`config.mk`:
```
export PLATFORM = asap7
export DESIGN_NAME = reward_tx_queue
export DESIGN_NICKNAME = d
export VERILOG_FILES = /design/src/rtl/reward_tx_queue.sv
export SDC_FILE = /design/constraint.sdc
export NUM_CORES = 1
export LEC_CHECK = 0
export ABC_AREA = 1
export BUFFER_PORTS_ARGS = -buffer_cell BUFx2_ASAP7_75t_R
export CAP_MARGIN = 20
export CORE_AREA = 1 1 22.8 44.6
export CORNER = BC
export CTS_CLUSTER_SIZE = 28
export DETAILED_ROUTE_END_ITERATION = 10
export DIE_AREA = 0 0 23.8 45.6
export PLACE_DENSITY_LB_ADDON = 0.2
export SYNTH_ARGS = -nofsm -noshare
export SYNTH_HDL_FRONTEND = slang
export SYNTH_SLANG_ARGS = --single-unit
export TNS_END_PERCENT = 5
```
`constraint.sdc`:
```
# times in ps, capacitances in fF
create_clock -name clk -period 500 [get_ports clk]
set_clock_uncertainty 15 [all_clocks]
set_input_delay 125 -clock clk [delete_from_list [all_inputs] [get_ports clk]]
set_output_delay 125 -clock clk [all_outputs]
set_load 0.5 [all_outputs]
```
`src/rtl/reward_tx_queue.sv`:
```
// reward_tx_queue: decodes received packets and membership timeouts into
// response entries, queued and released one per okToSend grant.
module reward_tx_queue #(
    parameter int unsigned WORD_WIDTH = 16,
    parameter int unsigned DEPTH      = 4,
    parameter int unsigned TX_LEVELS  = 4,
    parameter int unsigned TS_WIDTH   = 6,
    parameter int unsigned MAX_RIPPLE = 3,
    parameter logic [TX_LEVELS*WORD_WIDTH-1:0] TX_COST =
        {16'h001b, 16'h0011, 16'h0009, 16'h0005}
) (
    input  logic                           clk,
    input  logic                           nrst,
    input  logic                           en,
    input  logic                           mr_trigger,
    input  logic                           okToSend,
    input  logic                           iAmDestination,
    input  logic [WORD_WIDTH-1:0]          myEnergy,
    input  logic [WORD_WIDTH-1:0]          myNodeID,
    input  logic [WORD_WIDTH-1:0]          hopsFromSink,
    input  logic [WORD_WIDTH-1:0]          myQValue,
    input  logic                           role,
    input  logic                           low_E,
    input  logic [WORD_WIDTH-1:0]          timeslot,
    input  logic [2:0]                     fPacketType,
    input  logic [WORD_WIDTH-1:0]          fSourceID,
    input  logic [WORD_WIDTH-1:0]          fSourceHops,
    input  logic [WORD_WIDTH-1:0]          chosenCH,
    input  logic [WORD_WIDTH-1:0]          hopsFromCH,
    output logic [WORD_WIDTH-1:0]          rSourceID,
    output logic [WORD_WIDTH-1:0]          rEnergyLeft,
    output logic [WORD_WIDTH-1:0]          rQValue,
    output logic [WORD_WIDTH-1:0]          rSourceHops,
    output logic [WORD_WIDTH-1:0]          rDestinationID,
    output logic [WORD_WIDTH-1:0]          rChosenCH,
    output logic [WORD_WIDTH-1:0]          rHopsFromCH,
    output logic [2:0]                     rPacketType,
    output logic [TS_WIDTH-1:0]            rTimeslot,
    output logic [$clog2(TX_LEVELS+1)-1:0] tx_setting,
    output logic                           tx_valid,
    output logic                           reward_done,
    output logic [$clog2(DEPTH+1)-1:0]     q_count,
    output logic [7:0]                     drop_count
);

    localparam int unsigned LW = $clog2(TX_LEVELS + 1);
    localparam int unsigned PW = $clog2(DEPTH);
    localparam int unsigned CW = $clog2(DEPTH + 1);
    localparam logic [WORD_WIDTH-1:0] TXL_W  = WORD_WIDTH'(TX_LEVELS);
    localparam logic [WORD_WIDTH:0]   RIPPLE = (WORD_WIDTH+1)'(MAX_RIPPLE);
    localparam logic [CW-1:0]         FULL   = CW'(DEPTH);

    typedef struct packed {
        logic [2:0]            ptype;
        logic [WORD_WIDTH-1:0] src;
        logic [WORD_WIDTH-1:0] energy;
        logic [WORD_WIDTH-1:0] qv;
        logic [WORD_WIDTH-1:0] hops;
        logic [WORD_WIDTH-1:0] dest;
        logic [WORD_WIDTH-1:0] ch;
        logic [WORD_WIDTH-1:0] hch;
        logic [TS_WIDTH-1:0]   ts;
        logic [LW-1:0]         lvl;
    } entry_t;

    typedef enum logic [1:0] {IDLE, CAPTURE, DECODE} state_t;

    function automatic logic [LW-1:0] hop_level(
        input logic [WORD_WIDTH-1:0] h
    );
        if (h == '0) return LW'(1);
        if (h > TXL_W) return LW'(TX_LEVELS);
        return h[LW-1:0];
    endfunction

    function automatic logic [WORD_WIDTH-1:0] residual(
        input logic [WORD_WIDTH-1:0] e,
        input logic [LW-1:0]         lvl
    );
        logic [WORD_WIDTH-1:0] cost;
        cost = '0;
        for (int k = 0; k < int'(TX_LEVELS); k++)
            if (lvl == LW'(k + 1))
                cost = TX_COST[k*WORD_WIDTH +: WORD_WIDTH];
        return (e > cost) ? e - cost : '0;
    endfunction

    state_t                state_q;
    logic [2:0]            cap_type_q;
    logic [WORD_WIDTH-1:0] cap_src_q;
    logic [WORD_WIDTH-1:0] cap_hops_q;
    logic                  cap_dest_q;
    logic                  done_q;
    logic                  mr_pend_q;
    logic [TS_WIDTH-1:0]   slot_q;

    entry_t                mem [DEPTH];
    logic [PW-1:0]         wr_ptr_q;
    logic [PW-1:0]         rd_ptr_q;
    logic [CW-1:0]         count_q;
    logic [7:0]            drop_q;
    entry_t                out_q;
    logic                  tx_valid_q;

    logic   push;
    logic   grant;
    logic   svc_mr;
    entry_t ent;
    logic   do_pop;
    logic   full;
    logic   wr;
    logic   drop;
    logic   unused_ts;

    assign unused_ts = ^timeslot;

    always_comb begin
        push   = 1'b0;
        grant  = 1'b0;
        ent    = '0;
        svc_mr = (state_q == IDLE) && !en && mr_pend_q;
        if (state_q == DECODE) begin
            case (cap_type_q)
                3'b000: if (!low_E) begin
                    push      = 1'b1;
                    ent.ptype = 3'b000;
                    ent.dest  = '1;
                    ent.lvl   = LW'(TX_LEVELS);
                end
                3'b010: if (!role && !low_E &&
                            ({1'b0, cap_hops_q} + (WORD_WIDTH+1)'(1)
                             <= RIPPLE)) begin
                    push      = 1'b1;
                    ent.ptype = 3'b010;
                    ent.dest  = '1;
                    ent.ch    = cap_src_q;
                    ent.hch   = cap_hops_q + WORD_WIDTH'(1);
                    ent.lvl   = LW'(1);
                end
                3'b011: if (cap_dest_q && role) begin
                    push      = 1'b1;
                    grant     = 1'b1;
                    ent.ptype = 3'b101;
                    ent.dest  = cap_src_q;
                    ent.ts    = slot_q;
                    ent.lvl   = hop_level(cap_hops_q);
                end
                default: ;
            endcase
        end else if (svc_mr) begin
            push      = 1'b1;
            ent.ptype = 3'b011;
            ent.dest  = chosenCH;
            ent.ch    = chosenCH;
            ent.hch   = hopsFromCH;
            ent.ts    = timeslot[TS_WIDTH-1:0];
            ent.lvl   = hop_level(hopsFromCH);
        end
        if (push) begin
            ent.src    = myNodeID;
            ent.hops   = hopsFromSink;
            ent.qv     = myQValue;
            ent.energy = residual(myEnergy, ent.lvl);
        end
    end

    // A pop frees the head slot on the same edge, so a full queue still
    // accepts a simultaneous push.
    assign do_pop = okToSend && (count_q != '0);
    assign full   = (count_q == FULL);
    assign wr     = push && (!full || do_pop);
    assign drop   = push && full && !do_pop;

    always_ff @(posedge clk or negedge nrst) begin
        if (!nrst) begin
            state_q    <= IDLE;
            cap_type_q <= '0;
            cap_src_q  <= '0;
            cap_hops_q <= '0;
            cap_dest_q <= 1'b0;
            done_q     <= 1'b0;
            mr_pend_q  <= 1'b0;
            slot_q     <= '0;
        end else begin
            done_q    <= (state_q == CAPTURE);
            mr_pend_q <= mr_trigger | (mr_pend_q & ~svc_mr);
            if (grant) slot_q <= slot_q + TS_WIDTH'(1);
            case (state_q)
                IDLE: if (en) begin
                    cap_type_q <= fPacketType;
                    cap_src_q  <= fSourceID;
                    cap_hops_q <= fSourceHops;
                    cap_dest_q <= iAmDestination;
                    state_q    <= CAPTURE;
                end
                CAPTURE: state_q <= DECODE;
                DECODE:  state_q <= IDLE;
                default: state_q <= IDLE;
            endcase
        end
    end

    always_ff @(posedge clk or negedge nrst) begin
        if (!nrst) begin
            wr_ptr_q   <= '0;
            rd_ptr_q   <= '0;
            count_q    <= '0;
            drop_q     <= '0;
            out_q      <= '0;
            tx_valid_q <= 1'b0;
        end else begin
            tx_valid_q <= do_pop;
            if (do_pop) begin
                out_q    <= mem[rd_ptr_q];
                rd_ptr_q <= rd_ptr_q + PW'(1);
            end
            if (wr) wr_ptr_q <= wr_ptr_q + PW'(1);
            case ({wr, do_pop})
                2'b10:   count_q <= count_q + CW'(1);
                2'b01:   count_q <= count_q - CW'(1);
                default: ;
            endcase
            if (drop && drop_q != 8'hff) drop_q <= drop_q + 8'd1;
        end
    end

    always_ff @(posedge clk) begin
        if (wr) mem[wr_ptr_q] <= ent;
    end

    assign rSourceID      = out_q.src;
    assign rEnergyLeft    = out_q.energy;
    assign rQValue        = out_q.qv;
    assign rSourceHops    = out_q.hops;
    assign rDestinationID = out_q.dest;
    assign rChosenCH      = out_q.ch;
    assign rHopsFromCH    = out_q.hch;
    assign rPacketType    = out_q.ptype;
    assign rTimeslot      = out_q.ts;
    assign tx_setting     = out_q.lvl;
    assign tx_valid       = tx_valid_q;
    assign reward_done    = done_q;
    assign q_count        = count_q;
    assign drop_count     = drop_q;

endmodule

```
==> results of run 1 <==
-- final timing paths --
check                                 end  slack, ps  cells past startpoint
max                            mem[3][99]         34                     22
max reg2reg                    mem[3][99]         34                     22
min in group asynchronous      rQValue[6]         39                      1
max in group asynchronous  cap_hops_q[10]        325                      2
min reg2reg                 tx_setting[0]         23                      1
min                         tx_setting[0]         23                      1
-- power groups by stage --
stage | clock [mW] | combinational (mW) | sequential (mW)
after global routing | 1.75 | 4.31 | 4.16
after detailed placement | 0 | 4.08 | 4.20
after CTS | 1.70 | 4.10 | 4.13
final | 1.69 | 4.10 | 4.12
after floorplan | 0 | 3.53 | 4.14
after global placement | 0 | 4.06 | 4.19
-- synthesized netlist by cell type, types with 2 or more instances --
cell type,count,share of area (%)
OA21x2,246,5.4
AO32x1,7,0.17
NAND2x1,77,1.4
BUFx2,250,3.9
BUFx3,14,0.26
AND5x1,3,0.075
OA211x2,45,1.1
AND4x1,10,0.22
AO21x1,697,13
NAND3x1,9,0.31
AND3x1,221,4.1
AND2x2,101,1.9
FAx1,2,0.087
OR2x2,2,0.037
DFFASRHQNx1,186,15
NAND2x2,7,0.22
AO221x1,67,2.1
NOR2x2,7,0.22
OAI21x1,49,1.2
AOI21x1,112,2.8
OR4x1,5,0.11
INVx2,3,0.037
XOR2x2,24,0.82
NOR2x1,485,9.1
INVx1,538,5.0
NOR3x1,3,0.10
DFFHQNx1,496,31
-- cell families after synthesis --
kind of cell	share of synthesized area (%)
fa+ha+maj	0.0872
other cells	0.00934
compound gates	25.8
xor+xnor	0.859
simple gates	18.0
buf+inv	9.32
flops	45.9
-- cells in the final DEF, fill, tap and decap left out, types with 2 or more instances in the layout --
cell | Yosys | final
INVx1 | 538 | 530
BUFx2 | 250 | 284
OA21x2 | 246 | 246
BUFx6f | 1 | 25
BUFx16f | 0 | 3
NAND2x1 | 77 | 77
AND5x1 | 3 | 3
INVx4 | 0 | 2
BUFx8 | 0 | 4
AND4x1 | 10 | 10
AOI21x1 | 112 | 112
NOR2x1 | 485 | 485
OR2x2 | 2 | 2
NAND2x2 | 7 | 7
NOR2x2 | 7 | 7
TIEHIx1 | 1 | 186
DFFHQNx1 | 496 | 496
AND3x2 | 0 | 3
AO221x1 | 67 | 67
OAI21x1 | 49 | 49
AND3x1 | 221 | 218
BUFx12 | 0 | 3
OR4x1 | 5 | 5
NOR3x1 | 3 | 3
AND2x4 | 1 | 5
DFFASRHQNx1 | 186 | 186
BUFx24 | 0 | 30
AO21x1 | 697 | 697
OA211x2 | 45 | 45
INVx5 | 0 | 3
AO32x1 | 7 | 7
AND2x2 | 101 | 97
NAND3x1 | 9 | 9
FAx1 | 2 | 2
INVx2 | 3 | 10
BUFx3 | 14 | 49
INVx3 | 1 | 9
XOR2x2 | 24 | 24
-- metrics by stage --
| stage | total power [mW] | hold slack, ps | util, % |
|---|---|---|---|
| 6_report | 9.91 | 23.4 | 54.2 |
| 5_1_grt | 10.2 | 24.4 | 54.2 |
| 3_5_place_dp | 8.28 | 23.4 | 52.3 |
| 4_1_cts | 9.93 | 23.6 | 54.2 |
| 2_1_floorplan | 7.67 | 21.9 | - |
| 3_3_place_gp | 8.26 | 22.9 | 52.3 |
-- per-layer routing --
| layer | track usage [%] | up-vias | share of wire [%] |
|---|---|---|---|
| M2 | 26.3 | 17660 | 37 |
| M3 | 26.5 | 1540 | 53 |
| M6 | 0 | 0 | 0 |
| M4 | 1.72 | 144 | 7.8 |
| M7 | 0 | - | 0 |
| M5 | 1.66 | 0 | 1.8 |
| M1 | - | 12358 | - |
-- layout make-up --
| cell class | count | area share, % |
|---|---|---|
| Sequential cell | 682 | 42.0 |
| Multi-Input combinational cell | 2185 | 40.9 |
| Timing Repair Buffer | 356 | 5.64 |
| Inverter | 542 | 4.67 |
| Clock buffer | 44 | 3.02 |
| Tap cell | 322 | 1.83 |
| Tie cell | 186 | 1.59 |
| Clock inverter | 14 | 0.330 |
-- state kept, by name, summed over array words and instances, names as in the netlist --
| register | count |
|---|---|
| mem | 496 |
| cap_hops_q | 16 |
| cap_src_q | 16 |
| rChosenCH | 16 |
| rDestinationID | 16 |
| rEnergyLeft | 16 |
| rHopsFromCH | 16 |
| rQValue | 16 |
| rSourceHops | 16 |
| rSourceID | 16 |
| drop_count | 8 |
| rTimeslot | 6 |
| slot_q | 6 |
| cap_type_q | 3 |
| q_count | 3 |
| rPacketType | 3 |
| tx_setting | 3 |
| rd_ptr_q | 2 |
| state_q | 2 |
| wr_ptr_q | 2 |
| cap_dest_q | 1 |
| mr_pend_q | 1 |
| reward_done | 1 |
| tx_valid | 1 |
==> summary.txt, run 1 <==
Pwr
  – Sw Pwr: 3.32 mW
  – Clock share of power: 17.0%
  – Sw frac: between 30% and 40%
  – Pleak: 293 nW
  – Register share of total power: 41.6%
  – Cell area power density: just under 20000 nW/µm²
  – Worst vdd ir: 13.0 mV
  – Gate power share: between 40% and 50%
  – Int Pwr: 6.60 mW

Hold path
  – HP Class: flop to flop
  – Hold Crit Start: tx_setting[0]

Detailed routing
  – WL M3: 5720 µm
  – DRT iter0 DRCs: 605
  – Via count: 31.7k
  – M2 Routed Length: 4000 µm
  – TritonRoute pass-1 iters: 4
  – M4 wire length: 834 µm
  – DRC: 0
  – Avg Vias per Cell: 7.32
  – Routed len/inst: 2.48 µm
  – Drt total wl: 10800 µm
  – Antenna viol nets, final: 0

Synthesis
  – Dominant synthesized flop cell: DFFHQNx1
  – FFs w/ async S/R, synth: 27.3%
  – Avg Cell Area, Syn: 0.127 µm²
  – YS warnings: 1
  – Mapped cell area: 468 µm²
  – Post-synth cell types: 37
  – Seq cells post-synth: 682
  – Seq/Total Area, Yosys: 45.9%
  – Post-synthesis instance total: 3676

Placement
  – Post-detail-place hpwl: approximately 7000 µm
  – IO Port Bufs: about 280
  – Place WS: 7.56 ps
  – Dpl cell area: 495 µm²
  – RD Place Congestion: 0.541
  – Dpl cells: 4273

Critical path
  – CP bufs+invs: 3
  – Crit path max-delay family: simple AND/OR/NAND/NOR gates
  – Crit start category: flop
  – Worst r2r src: cap_hops_q[0]
  – Critical Path Start: cap_hops_q[0]
  – Setup CP Type: flop to flop
  – Crit end category: flop
  – CP Cell Sequence: NOR2x2, NAND2x2, NOR2x2, NAND2x2, XOR2x1, NOR2x1, NAND2x1, NOR2x1, NAND2x1, NAND3x2, NAND2x1, FAx1, INVx1, FAx1, INVx1, NAND3x1, OAI21x1, OAI21x1, AOI21x1, BUFx3, OAI21x1, AOI21x1
  – Critical path peak fanout: 10
  – Critical Path RT: between 500 and 600 ps
  – Critical path data arrival time: 508 ps
  – CP max stage cell: DFFASRHQNx1
  – Worst path max stage delay: 62 ps

Finish
  – Multi-input gate area: 210 µm²
  – N_diodes: 0
  – Number of nets in the layout: 4141
  – Fin cells: around 4.3k
  – Layout area overhead: 9.41%
  – Filler cells: between 5k and 6k
  – Share of cells above drive strength 1: a little over a fifth
  – Reg area: 215 µm²
  – Layout Cell Area excl Fill: 512 µm²

Timing
  – Final worst slack: approximately 34 ps
  – Unrepaired setup endpoints after global routing: no
  – Worst-Margin Slew: 274 ps
  – Setup TNS: 0 ps
  – Post-layout minimum cycle time: 466 ps
  – Endpoints failing hold: 0
  – Crit share post-route: 93.3%
  – Rel. slew slack: between 10 and 15%
  – Slew Limit Fails: 0
  – Finish-stage setup viols: 0
  – Max Fclk: 2.14 GHz

Floorplanning
  – Die area: 1090 µm²
  – Die X: 23.8 µm
  – Initial Util: 49.5%
  – Rows: between 150 and 200
  – IO Count: approximately 300
  – Core area: ~950 µm²
  – Chip Height: ~46 µm

Clock tree
  – CTS Hold Bufs: 0
  – TritonCTS Buffers: 31
  – Clock-pin slew on the worst setup and hold paths: 16 ps
  – Post CTS Setup Buffer Count: 0
  – Worst skew pair latency: between 70 and 80 ps
  – # H-tree levels: 1
  – Clk buf depth: 3
  – Root Buffer: BUFx16f
  – Post-CTS Resized: 0
  – CTS tree: done
  – CTS Sinks: 682

Job
  – Total of max-cap violations: 0

GRT
  – Global Route Usage Sum: 11.7%
  – Number of global-route vias before repair: 29.2k
  – First-pass GRT wire length: 16200 µm
  – GRT overflow: 0
  – Pin count of the biggest net entering global routing: roughly 120

Status
  – Status: complete, no violations
Note: power is estimated with default switching activity, not from simulation.
==> inputs of run 2 (changes only) <==
- ABC_AREA: 1 -> unset
- CORE_AREA: 1 1 22.8 44.6 -> 1 1 22.8 44.7
- DIE_AREA: 0 0 23.8 45.6 -> 0 0 23.8 45.7
==> run 2 against run 1 <==
Against the previous run:
- register-to-register slack got worse by 16 ps
- clock power up 3%
- final area increased by 0.39%
- sequential share of layout area is 0.16 points lower
- flip-flop and latch count unchanged
- count of clock-buffer cells in the layout is 3 higher
- setup slack worse by 16 ps
- synthesized cell count down 4.6%
==> summary.txt, run 2 <==
Clock tree
  – Post CTS Setup Buffer Count: 0 (unchanged)
  – Worst skew pair latency: 77 ps (about the same)
  – Clk buf depth: 3 (unchanged)
  – TritonCTS Buffers: 31 (unchanged)
  – CTS tree: done
  – CTS Sinks: 682 (unchanged)
  – CTS Hold Bufs: 0 (unchanged)
  – Root Buffer: BUFx16f
  – Clock-pin slew on the worst setup and hold paths: 18 ps (+3 ps)
  – Post-CTS Resized: 0 (unchanged)
  – # H-tree levels: 1 (unchanged)

Finish
  – Most frequent cells in the layout: DFFHQNx1, INVx1, AO21x1
  – Layout area overhead: 9.30% (about the same)
  – Filler cells: 4979 (-4.7%)
  – Number of nets in the layout: 3992 (-3.6%)
  – Utilization after layout: 54.4% (+0.21 points)
  – N_diodes: 0 (unchanged)
  – Biggest register: mem
  – Share of cells above drive strength 1: 29.6% (+8.1 points)
  – Commonest non-fill, non-tap cell in the layout: DFFHQNx1
  – Number of flip-flops in the largest register: 496 (unchanged)
  – Layout Cell Area excl Fill: 514 µm² (+0.39%)

Detailed routing
  – Antenna viol nets, final: 0 (unchanged)
  – Drt total wl: 10500 µm (-2.0%)
  – DRC: 0 (unchanged)
  – DRT iter0 DRCs: 716 (+18%)
  – Routed len/inst: 2.52 µm (+1.5%)
  – TritonRoute pass-1 iters: 4 (unchanged)
  – Via count: 31.3k (-1.3%)
  – Avg Vias per Cell: 7.48 (+2.2%)

Floorplanning
  – Die X: 23.8 µm (unchanged)
  – Die area: 1090 µm² (+0.22%)
  – Core area: 946 µm² (unchanged)
  – IO Count: 292 (unchanged)
  – Rows: 161 (unchanged)
  – Chip Height: 45.7 µm (+0.22%)
  – Initial Util: 49.7% (+0.24 points)

Critical path
  – Setup CP Type: flop to flop
  – Reg2Reg Depth: 17 (-23%)
  – Critical path data arrival time: 534 ps (+26 ps)
  – Crit end category: flop
  – Crit start category: flop
  – Critical Path RT: 551 ps (+9 ps)
  – Worst R2R Setup Slack: 17 ps (-16 ps)
  – Critical path endpoint: mem[1][92]
  – Critical Path Start: cap_hops_q[3]
  – Worst reg2reg endpoint: mem[1][92]
  – Worst r2r src: cap_hops_q[3]
  – Critical path peak fanout: 15 (+5)

Pwr
  – Cell area power density: 20300 nW/µm² (+5.1%)
  – Pleak: 298 nW (+1.9%)
  – Final total power: 10.5 mW (+5.5%)
  – Worst vdd ir: 10.2 mV (-22%)

GRT
  – Number of global-route vias before repair: 28.3k (-3.2%)
  – Global Route Usage Sum: 11.4% (-0.30 points)
  – First-pass GRT wire length: 15900 µm (-2.2%)
  – GRT overflow: 0 (unchanged)
  – Pin count of the biggest net entering global routing: 139 (+20%)

Job
  – Total of max-cap violations: 0 (unchanged)

Synthesis
  – FFs w/ async S/R, synth: 27.3% (unchanged)
  – Dominant synthesized flop cell: DFFHQNx1
  – Cell with the most instances after synthesis: DFFHQNx1
  – Avg Cell Area, Syn: 0.134 µm² (+5.4%)
  – Share of the synthesized area in the top cell type: 30.7% (-0.15 points)
  – YS warnings: 1 (unchanged)
  – Post-synth top area cell: DFFHQNx1
  – Seq cells post-synth: 682 (unchanged)
  – Synth cell count leaders: DFFHQNx1, INVx1, AO21x1
  – Seq/Total Area, Yosys: 45.7% (-0.22 points)
  – Largest cells by area after synthesis: DFFHQNx1, DFFASRHQNx1, AO21x1
  – Post-synth cell types: 46 (+24%)
  – Mapped cell area: 471 µm² (+0.49%)
  – Post-synthesis instance total: 3506 (-4.6%)

Placement
  – RD Place Congestion: 0.558 (+3.2%)
  – Dpl cell area: 496 µm² (+0.23%)
  – IO Port Bufs: 281 (unchanged)
  – Post-detail-place hpwl: 7030 µm (-0.25%)
  – Place WS: -19.7 ps (-27.3 ps)

Timing
  – Unrepaired setup endpoints after global routing: no
  – Worst-Margin Slew: 228 ps (-46.9 ps)
  – Post-layout minimum cycle time: 483 ps (+16.5 ps)
  – Finish-stage setup viols: 0 (unchanged)
  – Slew Limit Fails: 0 (unchanged)
  – Rel. slew slack: 28.9% (+15 points)
  – Endpoints failing hold: 0 (unchanged)
  – Crit share post-route: 96.6% (+3.3 points)
  – Max Fclk: 2.07 GHz (-3.4%)
  – Final worst slack: 17.2 ps (-16.5 ps)

Hold path
  – HP Class: flop to flop
  – Hold path cells: 1 (unchanged)

Status
  – Status: complete, no violations
[run 2: cell types whose count changed in the layout (fill, tap and decap cells not counted), moves of 22 or more]
cell	before	now
AO21x2	0	51
INVx1	530	414
OA21x2	246	276
OAI22x1	0	38
OA211x2	45	133
XNOR2x2	0	26
NAND2x1	77	322
AND2x2	97	139
OR3x1	1	27
OAI21x1	49	27
OR2x2	2	32
NOR2x1	485	214
AO21x1	697	351
[run 2: where the power goes]
part           internal (mW)  switching [mW]  total, mW
Combinational           2.33            2.05       4.39
Sequential              3.71           0.618       4.33
Clock                   1.00           0.740       1.74
Total                   7.04            3.41       10.5
[run 2: logic make-up (layout without fill, tap and decap cells)]
kind of cell    count (synthesis)  count (layout)  synth area share, %
compound gates               1084            1084                 24.9
xor+xnor                       35              35                 1.20
fa+ha+maj                       2               2               0.0868
buf+inv                       691             860                 8.94
flops                         682             682                 45.7
other cells                     1             186              0.00929
simple gates                 1011            1011                 19.2
[run 2: worst max-delay path, stage by stage, from the launching register on]
cell and delay, ps:
DFFASRHQNx1 45, OR5x1 44, BUFx3 26, NOR2x1 16, AOI21x1 11, OR4x1 31, AND2x4 16, AND3x2 15
OR2x2 20, FAx1 24, INVx1 19, FAx1 31, OR2x2 23, AO221x1 19, NAND2x1 14, AOI21x1 28
NOR2x2 38, AO22x1 30
[run 2: worst min-delay path by stage]
stage | start | slack, ps | end
floorplan | mem[2][101] | 19 | mem[2][101]
global placement | mem[2][90] | 20 | mem[2][90]
detailed placement | mem[2][90] | 20 | mem[2][90]
CTS | mem[2][90] | 20 | mem[2][90]
global route | mem[3][92] | 21 | mem[3][92]
finish | mem[3][91] | 20 | mem[3][91]
[run 2: stage by stage]
| stage | TNS (ps) | instances | hold WS [ps] |
|---|---|---|---|
| floorplan | 0 | 3691 | 18.9 |
| global route | 0 | 4182 | 21.0 |
| detailed placement | -279 | 4124 | 20.1 |
| global placement | -178 | 4124 | 19.8 |
| CTS | 0 | 4182 | 20.4 |
| finish | 0 | 4182 | 20.4 |
[run 2: final cells by class]
type	count	area [µm²]	area share [%]
Timing Repair Buffer	385	31.8	6.19
Clock buffer	47	16.4	3.20
Sequential cell	682	215	41.8
Tie cell	186	8.14	1.58
Clock inverter	11	1.56	0.303
Multi-Input combinational cell	2132	214	41.5
Tap cell	322	9.39	1.83
Inverter	417	18.3	3.56
[run 2: per-layer routing]
metal  routed length [µm]  vias up  track usage (%)
M1                      -    12094                -
M2                   3870    17532             25.3
M3                   5620     1500             25.8
M4                    874      156             2.07
M5                    184        0             1.60
M6                      0        0                0
M7                      0        -                0
==> inputs of run 3 (changes only) <==
- CTS_BUF_LIST: unset -> BUFx8_ASAP7_75t_R
==> run 3 against run 2 <==
Against the previous run:
- register-to-register slack gained 6 ps
- first-iteration DRC count shrank 11%
- global-route usage up 0.25 points
- non-clock buffer count did not move
- final cell count grew 1.9%
- total power is 0.77% lower
- via count up 1.1%
- utilization is 0.14 points higher
==> summary.txt, run 3 (synthesis gave the netlist of run 2 again) <==
Clock tree
  – CTS Hold Bufs: 0 (unchanged)
  – Clock-pin slew on the worst setup and hold paths: 12 ps (-6 ps)
  – Post-CTS Resized: 0 (unchanged)
  – CTS tree: done
  – # H-tree levels: 3 (+2)
  – Root Buffer: BUFx8
  – TritonCTS Buffers: 74 (+140%)
  – Worst skew pair latency: 72 ps (-5 ps)
  – CTS Sinks: 682 (unchanged)
  – Clk buf depth: 3 (unchanged)
  – Post CTS Setup Buffer Count: 0 (unchanged)

Floorplanning
  – Die X: 23.8 µm (unchanged)
  – IO Count: 292 (unchanged)
  – Initial Util: 49.7% (unchanged)
  – Chip Height: 45.7 µm (unchanged)
  – Core area: 946 µm² (unchanged)
  – Die area: 1090 µm² (unchanged)
  – Rows: 161 (unchanged)

Finish
  – Commonest non-fill, non-tap cell in the layout: DFFHQNx1
  – Multi-input gate area: 214 µm² (unchanged)
  – Biggest register: mem
  – N_diodes: 0 (unchanged)
  – Reg area: 215 µm² (unchanged)
  – Number of nets in the layout: 4035 (+1.1%)
  – Utilization after layout: 54.5% (+0.14 points)
  – Layout area overhead: 9.58%
  – Share of cells above drive strength 1: 30.3% (+0.69 points)
  – Most frequent cells in the layout: DFFHQNx1, INVx1, AO21x1
  – Number of flip-flops in the largest register: 496 (unchanged)
  – Layout Cell Area excl Fill: 516 µm² (+0.25%)
  – Fin cells: 4262 (+1.9%)
  – Filler cells: 5031 (+1.0%)

Critical path
  – Critical path peak fanout: 15 (unchanged)
  – Critical Path RT: 552 ps (about the same)
  – Critical path data arrival time: 529 ps (-5 ps)
  – Crit start category: flop
  – Crit end category: flop
  – Setup CP Type: flop to flop

Pwr
  – Register share of total power: 41.8% (+0.4 points)
  – Worst vdd ir: 8.18 mV (-20%)
  – Int Pwr: 6.96 mW (-1.2%)
  – Cell area power density: 20100 nW/µm² (-1.0%)
  – Gate power share: 42.2% (+0.3 points)
  – Sw Pwr: 3.42 mW (+0.20%)
  – Sw frac: 32.9% (+0.32 points)
  – Pleak: 297 nW (-0.58%)
  – Final total power: 10.4 mW (-0.77%)
  – Clock share of power: 16.0% (-0.7 points)

Timing
  – Unrepaired setup endpoints after global routing: no
  – Final worst slack: 23.0 ps (+5.88 ps)
  – Worst-Margin Slew: 227 ps (-0.0209 ps)
  – Crit share post-route: 95.4% (-1.2 points)
  – Finish-stage setup viols: 0 (unchanged)
  – Max Fclk: 2.10 GHz (+1.2%)
  – Slew Limit Fails: 0 (unchanged)
  – Post-layout minimum cycle time: 477 ps (-5.88 ps)
  – Rel. slew slack: 28.9% (about the same)
  – Endpoints failing hold: 0 (unchanged)

Detailed routing
  – Antenna viol nets, final: 0 (unchanged)
  – Avg Vias per Cell: 7.42 (-0.80%)
  – DRC: 0 (unchanged)
  – DRT iter0 DRCs: 635 (-11%)
  – Via count: 31.6k (+1.1%)
  – TritonRoute pass-1 iters: 4 (unchanged)
  – Drt total wl: 10700 µm (+1.0%)
  – Routed len/inst: 2.50 µm (-0.87%)

Placement
  – Dpl cells: 4124 (unchanged)
  – RD Place Congestion: 0.558 (unchanged)
  – Dpl cell area: 496 µm² (unchanged)
  – Post-detail-place hpwl: 7030 µm (unchanged)
  – IO Port Bufs: 281 (unchanged)
  – Place WS: -19.7 ps (unchanged)

Job
  – Total of max-cap violations: 0 (unchanged)

GRT
  – Number of global-route vias before repair: 28.7k (+1.7%)
  – First-pass GRT wire length: 16000 µm (+1.1%)
  – Pin count of the biggest net entering global routing: 139 (unchanged)
  – GRT overflow: 0 (unchanged)
  – Global Route Usage Sum: 11.6% (+0.25 points)

Status
  – Status: complete, no violations

Hold path
  – HP Class: flop to flop
## run 3: area by class of cell
type                    instances  share of cell area [%]
well taps                     322                    1.82
multi-input cells            2132                    41.4
repair buffers                385                    6.17
inverters                     417                    3.55
flip-flops and latches        682                    41.7
clock buffers                  99                    3.36
tie cells                     186                    1.58
clock inverters                39                   0.382
## run 3: critical path, stage by stage, from the launching register on
cell and delay [ps]:
DFFASRHQNx1 55, OR5x1 57, NOR2x1 21, AOI21x1 11, OR4x1 31, AND2x4 16
AND3x2 15, OR2x2 20, FAx1 24, INVx1 19, FAx1 31, OR2x2 23
AO221x1 19, NAND2x1 14, AOI21x1 27, NOR2x2 39, AO22x1 29
## run 3: path summary, 6_finish.rpt
path / startpoint / endpoint / cells after the start / slack, ps
worst max-delay path: cap_hops_q[7] / mem[1][91] / 16 / 23
worst min-delay path: mem[2][92] / mem[2][92] / 1 / 20
worst max register to register: cap_hops_q[7] / mem[1][91] / 16 / 23
worst min register to register: mem[2][92] / mem[2][92] / 1 / 20
max in group asynchronous: nrst / rSourceID[6] / 2 / 316
min in group asynchronous: nrst / rChosenCH[10] / 1 / 56
## run 3: layer usage
layer / part of all wire [%] / routed length [µm] / vias up / track usage, %
M3: 53 / 5630 / 1552 / 25.9
M6: 0 / 0 / 0 / 0
M5: 2.2 / 232 / 0 / 2.65
M7: 0 / 0 / - / 0
M1: - / - / 12218 / -
M2: 36 / 3870 / 17651 / 25.2
M4: 8.6 / 914 / 203 / 2.44
## run 3: per-stage QoR
step / hold slack (ps) / setup TNS (ps)
floorplan: 18.9 / 0
global placement: 19.8 / -178
detailed placement: 20.1 / -279
CTS: 20.4 / 0
global route: 21.1 / 0
finish: 20.3 / 0
## run 3: power groups by stage
stage               Clock [mW]  Combinational [mW]  Sequential [mW]
finish                    1.66                4.38             4.34
global route              1.74                4.60             4.39
CTS                       1.68                4.38             4.34
detailed placement           0                4.37             4.41
global placement             0                4.34             4.40
floorplan                    0                3.80             4.33
